--- config.mk ---
export PLATFORM = asap7
export DESIGN_NAME = fetch_pc_unit
export DESIGN_NICKNAME = d
export VERILOG_FILES = /design/src/rtl/fetch_pkg.sv /design/src/rtl/pc_ras.sv /design/src/rtl/fetch_pc_unit.sv
export SDC_FILE = /design/constraint.sdc
export NUM_CORES = 1
export LEC_CHECK = 0
export ABC_CLOCK_PERIOD_IN_PS = 430
export BUFFER_PORTS_ARGS = -buffer_cell BUFx2_ASAP7_75t_R
export CAP_MARGIN = 20
export CORE_MARGIN = 2
export CORE_UTILIZATION = 40
export CORNER = WC
export DETAILED_ROUTE_END_ITERATION = 6
export GPL_TIMING_DRIVEN = 1
export PLACE_DENSITY = 0.66
export SYNTH_ARGS = -nofsm -noshare
export SYNTH_HDL_FRONTEND = slang
export SYNTH_HIERARCHICAL = 1
export SYNTH_MINIMUM_KEEP_SIZE = 0
export SYNTH_SLANG_ARGS = --single-unit
--- constraint.sdc ---
# times in ps, capacitances in fF
create_clock -name clk -period 430 [get_ports clk]
set_input_delay 86 -clock clk [delete_from_list [all_inputs] [get_ports clk]]
set_output_delay 86 -clock clk [all_outputs]
set_load 3 [all_outputs]
--- src/rtl/fetch_pkg.sv ---
// Shared types for the fetch PC unit: FSM state encoding, default address width
// and the alignment-mask helper. Used with or without the PC_RAS_EN build option.
package fetch_pkg;

    typedef enum logic [1:0] {
        BOOT  = 2'd0,
        RUN   = 2'd1,
        HALT  = 2'd2,
        FAULT = 2'd3
    } pc_state_e;

    localparam int unsigned XLEN_DEFAULT = 32;

    // Low address bits that must be zero for an aligned fetch address.
    function automatic logic [63:0] align_mask(int unsigned instr_bytes);
        return 64'(instr_bytes - 1);
    endfunction

endpackage

--- src/rtl/pc_ras.sv ---
// Circular return-address stack for the fetch PC unit. Instanced only when the
// PC_RAS_EN macro is defined. A push onto a full stack overwrites the oldest entry.
module pc_ras #(
    parameter int unsigned XLEN  = 32,
    parameter int unsigned DEPTH = 4
) (
    input  logic            clk,
    input  logic            rst,
    input  logic            push_i,
    input  logic            pop_i,
    input  logic [XLEN-1:0] data_i,
    output logic [XLEN-1:0] top_o,
    output logic            empty_o
);
    localparam int unsigned PW = (DEPTH > 1) ? $clog2(DEPTH) : 1;
    localparam int unsigned CW = $clog2(DEPTH + 1);

    logic [XLEN-1:0] mem_q [DEPTH];
    logic [PW-1:0]   ptr_q;
    logic [CW-1:0]   cnt_q;
    logic [PW-1:0]   top_idx;
    logic [PW-1:0]   next_idx;

    // ptr_q points at the next free slot; the top entry sits just below it.
    always_comb begin
        top_idx  = (ptr_q == '0) ? PW'(DEPTH - 1) : ptr_q - 1'b1;
        next_idx = (ptr_q == PW'(DEPTH - 1)) ? '0 : ptr_q + 1'b1;
    end

    assign top_o   = mem_q[top_idx];
    assign empty_o = (cnt_q == '0);

    always_ff @(posedge clk or negedge rst) begin
        if (!rst) begin
            for (int i = 0; i < int'(DEPTH); i++) mem_q[i] <= '0;
            ptr_q <= '0;
            cnt_q <= '0;
        end else if (push_i && pop_i && cnt_q != '0) begin
            mem_q[top_idx] <= data_i;
        end else if (push_i) begin
            mem_q[ptr_q] <= data_i;
            ptr_q        <= next_idx;
            if (cnt_q != CW'(DEPTH)) cnt_q <= cnt_q + 1'b1;
        end else if (pop_i && cnt_q != '0) begin
            ptr_q <= top_idx;
            cnt_q <= cnt_q - 1'b1;
        end
    end

endmodule

--- src/rtl/fetch_pc_unit.sv ---
// Instruction-fetch program counter: handshake advance, redirect, halt/resume and
// misalignment trap. Defining PC_RAS_EN adds call/return stack support.
//
// state | meaning
// BOOT  | first cycle after reset, no fetch issued
// RUN   | issuing fetches at pc_o
// HALT  | fetch stopped, pc held (redirect still loads pc)
// FAULT | misaligned pc loaded, waits for an aligned redirect
module fetch_pc_unit
    import fetch_pkg::*;
#(
    parameter int unsigned XLEN         = XLEN_DEFAULT,
    parameter logic [XLEN-1:0] RESET_VECTOR = '0,
    parameter int unsigned INSTR_BYTES  = 4,
    parameter int unsigned RAS_DEPTH    = 4
) (
    input  logic            clk,
    input  logic            rst,
    output logic [XLEN-1:0] pc_o,
    output logic            pc_valid_o,
    input  logic            pc_ready_i,
    input  logic            redirect_i,
    input  logic [XLEN-1:0] redirect_pc_i,
    input  logic            halt_i,
    input  logic            resume_i,
`ifdef PC_RAS_EN
    input  logic            call_i,
    input  logic            ret_i,
    output logic            ras_underflow_o,
`endif
    output logic            misalign_o,
    output logic [1:0]      state_o
);
    localparam logic [XLEN-1:0] ALIGN_MASK = XLEN'(align_mask(INSTR_BYTES));
    localparam logic [XLEN-1:0] PC_STEP    = XLEN'(INSTR_BYTES);

    pc_state_e       state_q, state_d;
    logic [XLEN-1:0] pc_q, pc_d;
    logic            valid_q, valid_d;
    logic            misalign_q, misalign_d;
    logic            handshake;
    logic            load;
    logic            ras_pop;
    logic [XLEN-1:0] ras_top;

    assign handshake = valid_q & pc_ready_i;

`ifdef PC_RAS_EN
    logic ret_en, ras_push, ras_empty, underflow_q;

    // Returns are honoured only while fetching; a redirect in the same cycle wins.
    assign ret_en   = ret_i & ~redirect_i & (state_q == RUN);
    assign ras_push = call_i & redirect_i;
    assign ras_pop  = ret_en & ~ras_empty;

    pc_ras #(
        .XLEN  (XLEN),
        .DEPTH (RAS_DEPTH)
    ) u_ras (
        .clk     (clk),
        .rst     (rst),
        .push_i  (ras_push),
        .pop_i   (ras_pop | (ras_push & ret_i)),
        .data_i  (pc_q + PC_STEP),
        .top_o   (ras_top),
        .empty_o (ras_empty)
    );

    always_ff @(posedge clk or negedge rst) begin
        if (!rst) underflow_q <= 1'b0;
        else      underflow_q <= ret_en & ras_empty;
    end

    assign ras_underflow_o = underflow_q;
`else
    assign ras_pop = 1'b0;
    assign ras_top = '0;
`endif

    always_comb begin
        state_d = state_q;
        pc_d    = pc_q;
        load    = 1'b0;

        if (redirect_i) begin
            pc_d = redirect_pc_i;
            load = 1'b1;
        end else if (ras_pop) begin
            pc_d = ras_top;
            load = 1'b1;
        end else if (handshake) begin
            pc_d = pc_q + PC_STEP;
        end

        case (state_q)
            BOOT:    state_d = RUN;
            RUN:     if (halt_i) state_d = HALT;
            HALT:    if (resume_i && !halt_i) state_d = RUN;
            FAULT:   if (redirect_i) state_d = RUN;
            default: state_d = BOOT;
        endcase

        if (load && |(pc_d & ALIGN_MASK)) state_d = FAULT;

        valid_d    = (state_d == RUN);
        misalign_d = (state_d == FAULT);
    end

    always_ff @(posedge clk or negedge rst) begin
        if (!rst) begin
            state_q    <= BOOT;
            pc_q       <= RESET_VECTOR;
            valid_q    <= 1'b0;
            misalign_q <= 1'b0;
        end else begin
            state_q    <= state_d;
            pc_q       <= pc_d;
            valid_q    <= valid_d;
            misalign_q <= misalign_d;
        end
    end

    assign pc_o       = pc_q;
    assign pc_valid_o = valid_q;
    assign misalign_o = misalign_q;
    assign state_o    = state_q;

endmodule

After elaboration in Yosys (flattened, before gate mapping)
Index checks and enable logic that the tools add are counted.
{"block": "totals", "out_inout_bits": 36, "word_cells": 26, "register_bits": 36, "input_bits": 38}
{"block": "op_classes", "n_mux": 8, "add_sub_neg": 1, "eq_ne": 5, "reduce_logical": 6, "bitwise_logic": 1}
{"cell": "32-bit 2-to-1 mux", "count": 2}
{"cell": "32-bit by 3-bit adder with 32-bit output, second input constant", "count": 1}
{"cell": "2-bit 2-to-1 mux", "count": 4}
{"cell": "2-bit case mux with 4 select lines", "count": 1}
{"cell": "2-bit == test, second input constant", "count": 3}
{"cell": "2-bit by 1-bit == test with 1-bit output, second input constant", "count": 2}
{"cell": "1-bit logical AND", "count": 2}
{"cell": "2-bit zero test", "count": 1}
{"cell": "2-bit nonzero test", "count": 1}
{"cell": "2-bit OR reduction", "count": 1}
{"cell": "1-bit bitwise AND", "count": 1}
{"cell": "1-bit zero test", "count": 1}
{"cell": "1-bit 2-to-1 mux", "count": 1}

Longest topological paths before layout
{"block": "logic_depth", "depth_word": 7, "ltp_mapped": 7, "depth_no_buf": 4}

Worst setup path before layout
Ideal clock, no wire load.
{"block": "synth_timing", "path_type": "flip-flop to flip-flop", "startpoint": "reg pc_q[3], in the netlist pc_o[3]", "endpoint": "reg pc_q[10], in the netlist pc_o[10]", "arrival_ps": 451.4, "path_stages_with_launch": 8, "required_ps": 419.4, "n_path_buf": 3, "period_less_slack_ps": 462.0, "slack_ps": -32.0, "cell_sequence": "DFFASRHQNx1 > OR5x1 > BUFx3 > OR4x1 > BUFx6f > OR4x1 > OA211x2 > BUFx6f"}
{"block": "synth_via", "elab_chain_cells": 3}
{"item": "from (decl)", "line_no": "fetch_pc_unit.sv:38", "source": "logic [XLEN-1:0] pc_q, pc_d;"}
{"item": "from (signal assigned)", "line_no": "fetch_pc_unit.sv:117", "source": "pc_q <= pc_d;"}
{"item": "32-bit by 3-bit adder with 32-bit output", "line_no": "fetch_pc_unit.sv:92", "source": "pc_d = pc_q + PC_STEP;"}
{"item": "32-bit 2-to-1 mux", "line_no": "fetch_pc_unit.sv:91", "source": "end else if (handshake) begin"}
{"item": "32-bit 2-to-1 mux", "line_no": "fetch_pc_unit.sv:85", "source": "if (redirect_i) begin"}
Every way passes these cells. The select of a mux whose other input is x is not followed.
A chain may end at the register's enable or synchronous reset.

Worst setup path after layout
{"block": "layout_timing", "startpoint": "reg pc_q[3], in the netlist pc_o[3]", "endpoint": "reg pc_q[9], in the netlist pc_o[9]"}
Same word-level chain as after synthesis.

==> flow_summary.toml <==
[cells_and_area]
fin_util_pct = 53.4
filler_cell_count = 528
fraction_of_layout_cells_with_a_size_suffix_above_1_pct = 44.6
seqCellArea_sq_um = 13.6
area.growth.synth_to_final_pct = 29.2
multi_input_area_sq_um = 20.2
n_antenna_cell = 0
finish.net_count = 452
final_design_area_no_fill_sq_um = 48.5

[logic_synthesis]
avgSynthCellArea_sq_um = 0.135
synth_cell_type_count = 29
yosysWarnings = 32
fraction_of_post_synthesis_cell_area_in_the_top_cell_type_by_area_pct = 36.3
yosys_register_bits = 36
netlist_top_cells_area = "DFFASRHQNx1_ASAP7_75t_R 36%, OR4x1_ASAP7_75t_R 7.1%, OAI21x1_ASAP7_75t_R 6.2%"
synth_commonest_cells = "46 x INVx1_ASAP7_75t_R, 36 x DFFASRHQNx1_ASAP7_75t_R, 26 x OR4x1_ASAP7_75t_R"
synth_async_sr_flop_share_pct = 100
post-synth-top-count-cell = "INVx1_ASAP7_75t_R"
netlist_area_sq_um = 37.6
synthCells = 279
synth_area_leader_cell = "DFFASRHQNx1_ASAP7_75t_R"
flip_flop_cell_with_the_highest_count_after_synthesis = "DFFASRHQNx1_ASAP7_75t_R"
share_of_synthesized_area_occupied_by_flip_flops_and_latches_pct = 36.3

[cts]
clk_pin_slew_ps = 53
cts_made_buffers = 5
worst_skew_pair.late_latency_ps = 78
clock_tree.root_cell = "BUFx2_ASAP7_75t_R"
cts_tree = "built"
numClockSinks = 36
cts-hold-fix-buffers = 0
clock_tree.buffer_depth = 2
cts_max_level = 2

[critical_path]
critical_path_arrival_ps = 480
critPathRequiredTime_ps = 481
path_max_fanout = 4
critical_path.cell_chain = "OR5x1 -> BUFx2 -> OR4x1 -> XNOR2x2 -> AO21x1"
setup.worst_path.start_class = "flip-flop"
r2r_cells = 5
setup.worst_path.class = "reg2reg"
end_kind = "flip-flop"
cp_slowest_stage_delay_ps = 100
critical-path-slowest-cell = "DFFASRHQNx1_ASAP7_75t_R"

[grt]
grt_first_pass_wirelength_um = 1510
grt_use_m3_pct = 11.2
grt_remaining_overflow = 0
global_route.usage.m2_pct = 13.6
first_global_vias = 2963
groute.usage.overall_pct = 6.04
maximum_number_of_pins_on_one_net_before_global_route_repair = 37
global_route.peak_usage_layer = "M2"
grt.m4_usage_pct = 3.07

[pwr]
comb_power_share_pct = 39.3
p_seq_share_pct = 39.1
powerDensity_nw_per_um2 = 4180
power.static_leakage_nw = 427
share_clk_of_total_power_pct = 21.6
power.share.switching_pct = 36.7
total_power_uw = 203
ir_drop_mv = 1.43
net-switching-power_uw = 74.5
internal_power_uw = 128

[timing]
timing.final.hold_violations = 0
final_clock_period_utilization_by_the_worst_path_pct = 99.8
tightest_slew_ps = 243
drv_slew = 0
maxSlewHeadroom_pct = 24.0
final.min_clock_period_ps = 429
postLayoutSetupSlackWorst_ps = 1.03
setup_repair_after_global_routing_missed_its_margin = "true"
fmax_mhz = 2330
timing.clock.skew_ps = 7.23
finalSetupViolCount = 0

[floorplan]
initial_utilization_pct = 41.3
floorplan.die.width_um = 13.7
die_h_um = 13.7
io_pins = 74
floorplan.die_area_sq_um = 187
number_of_cell_rows = 35
fp.coreArea_sq_um = 90.8

[detailed_routing]
drc_errors = 0
vias = 3173
drt_iter0_markers = 53
route.detailed.vias_per_inst = 6.54
drt-wirelength-per-cell_um = 1.96
routed_wirelength_um = 950
postRouteAntennaNets = 0
drtPass1Iterations = 2

[run]
max_cap_viol_count = 0

[min_path]
timing.hold.worst_path_depth = 3
worstHoldPathType = "in2reg"

[status]
result_of_the_run = "finished clean"

[placed_design]
numPortBuffers = 73
gpl.final_weighted_congestion = 0.562
area_after_dpl_sq_um = 47.6
setup_slack_at_placement_ps = -3.20
detailedPlacementHpwl_um = 762
[placed cells by master (no fill, tap or decap)]
cell type / n
AND2x2_ASAP7_75t_R: 21
AND3x1_ASAP7_75t_R: 5
AO21x1_ASAP7_75t_R: 15
AO22x1_ASAP7_75t_R: 5
AO31x2_ASAP7_75t_R: 3
AO32x1_ASAP7_75t_R: 1
AOI21x1_ASAP7_75t_R: 2
AOI221x1_ASAP7_75t_R: 2
AOI22x1_ASAP7_75t_R: 2
BUFx2_ASAP7_75t_R: 113
BUFx3_ASAP7_75t_R: 4
BUFx5_ASAP7_75t_R: 1
BUFx6f_ASAP7_75t_R: 1
BUFx8_ASAP7_75t_R: 1
DFFASRHQNx1_ASAP7_75t_R: 36
INVx1_ASAP7_75t_R: 45
INVx2_ASAP7_75t_R: 1
NAND2x1_ASAP7_75t_R: 5
NOR2x1_ASAP7_75t_R: 3
NOR3x1_ASAP7_75t_R: 1
OA211x2_ASAP7_75t_R: 6
OA21x2_ASAP7_75t_R: 6
OA221x2_ASAP7_75t_R: 1
OA31x2_ASAP7_75t_R: 8
OAI21x1_ASAP7_75t_R: 20
OAI22x1_ASAP7_75t_R: 2
OR2x2_ASAP7_75t_R: 10
OR3x1_ASAP7_75t_R: 11
OR4x1_ASAP7_75t_R: 26
OR5x1_ASAP7_75t_R: 13
TIEHIx1_ASAP7_75t_R: 36
XNOR2x2_ASAP7_75t_R: 9
[kinds of logic after synthesis]
logic type / Yosys count / share of synthesized area (%)
AO/OA/AOI/OAI: 73 / 25.7
AND/OR/NAND/NOR: 95 / 24.3
flip-flops: 36 / 36.3
XOR/XNOR: 9 / 3.84
buffers and inverters: 65 / 9.70
other: 1 / 0.116
[power groups by stage]
stage          logic, mW  clock network [mW]  registers, mW
3_5_place_dp      0.0790                   0         0.0820
5_1_grt           0.0844              0.0466         0.0800
4_1_cts           0.0793              0.0442         0.0802
3_3_place_gp      0.0785                   0         0.0819
2_1_floorplan     0.0523                   0         0.0829
6_report          0.0798              0.0440         0.0793
[cell type report]
| class | count | share of cell area [%] |
|---|---|---|
| clock buffer | 8 | 1.41 |
| inverter | 46 | 4.18 |
| multi-input combinational | 177 | 41.7 |
| sequential | 36 | 28.1 |
| tap | 70 | 4.21 |
| tie | 36 | 3.24 |
| timing repair buffer | 112 | 17.2 |
[sequential cells by signal, indices dropped and copies added, names as in the netlist]
name / flops
pc_o: 32
pc_valid_o: 1
misalign_o: 1
state_o: 2
[path summary, 6_finish.rpt]
check                                 to  slack [ps]               from
worst max-delay path             pc_o[9]           1            pc_o[3]
worst min-delay path            pc_o[18]          21  redirect_pc_i[18]
worst max register to register   pc_o[9]           1            pc_o[3]
worst min register to register   pc_o[1]         102            pc_o[1]
max in group asynchronous        pc_o[5]         324                rst
min in group asynchronous       pc_o[28]          46                rst
[per-layer routing]
layer | vias to the layer above | wire, um | part of all wire, %
M1 | 1219 | - | -
M2 | 1699 | 363 | 38
M3 | 216 | 425 | 45
M4 | 39 | 122 | 13
M5 | 0 | 38 | 4.0
M6 | 0 | 0 | 0
M7 | - | 0 | 0
[repair_timing]
action                                  4_1_cts  5_1_grt
pin swaps                                     2        1
setup buffers                                 1        2
resized for setup                             0        3
endpoints found under the setup margin        3        6
[stage by stage]
step / cells / TNS (ps) / hold slack (ps)
2_1_floorplan: 314 / -69.1 / 57.8
4_1_cts: 483 / 0 / 22.3
3_5_place_dp: 474 / -5.75 / 103
3_3_place_gp: 474 / 0 / 102
5_1_grt: 485 / -28.9 / 18.8
6_report: 485 / 0 / 21.4
[critical path, delay by kind of cell, from the launching register on]
| kind | cells | cell delay [ps] |
|---|---|---|
| AOI/OAI and AO/OA | 1 | 28 |
| buffers and inverters | 1 | 43 |
| DFF | 1 | 100 |
| xor gates and xnor gates | 1 | 56 |
| and+or+nand+nor | 2 | 176 |
No activity file was read; power rests on OpenSTA's default activity.
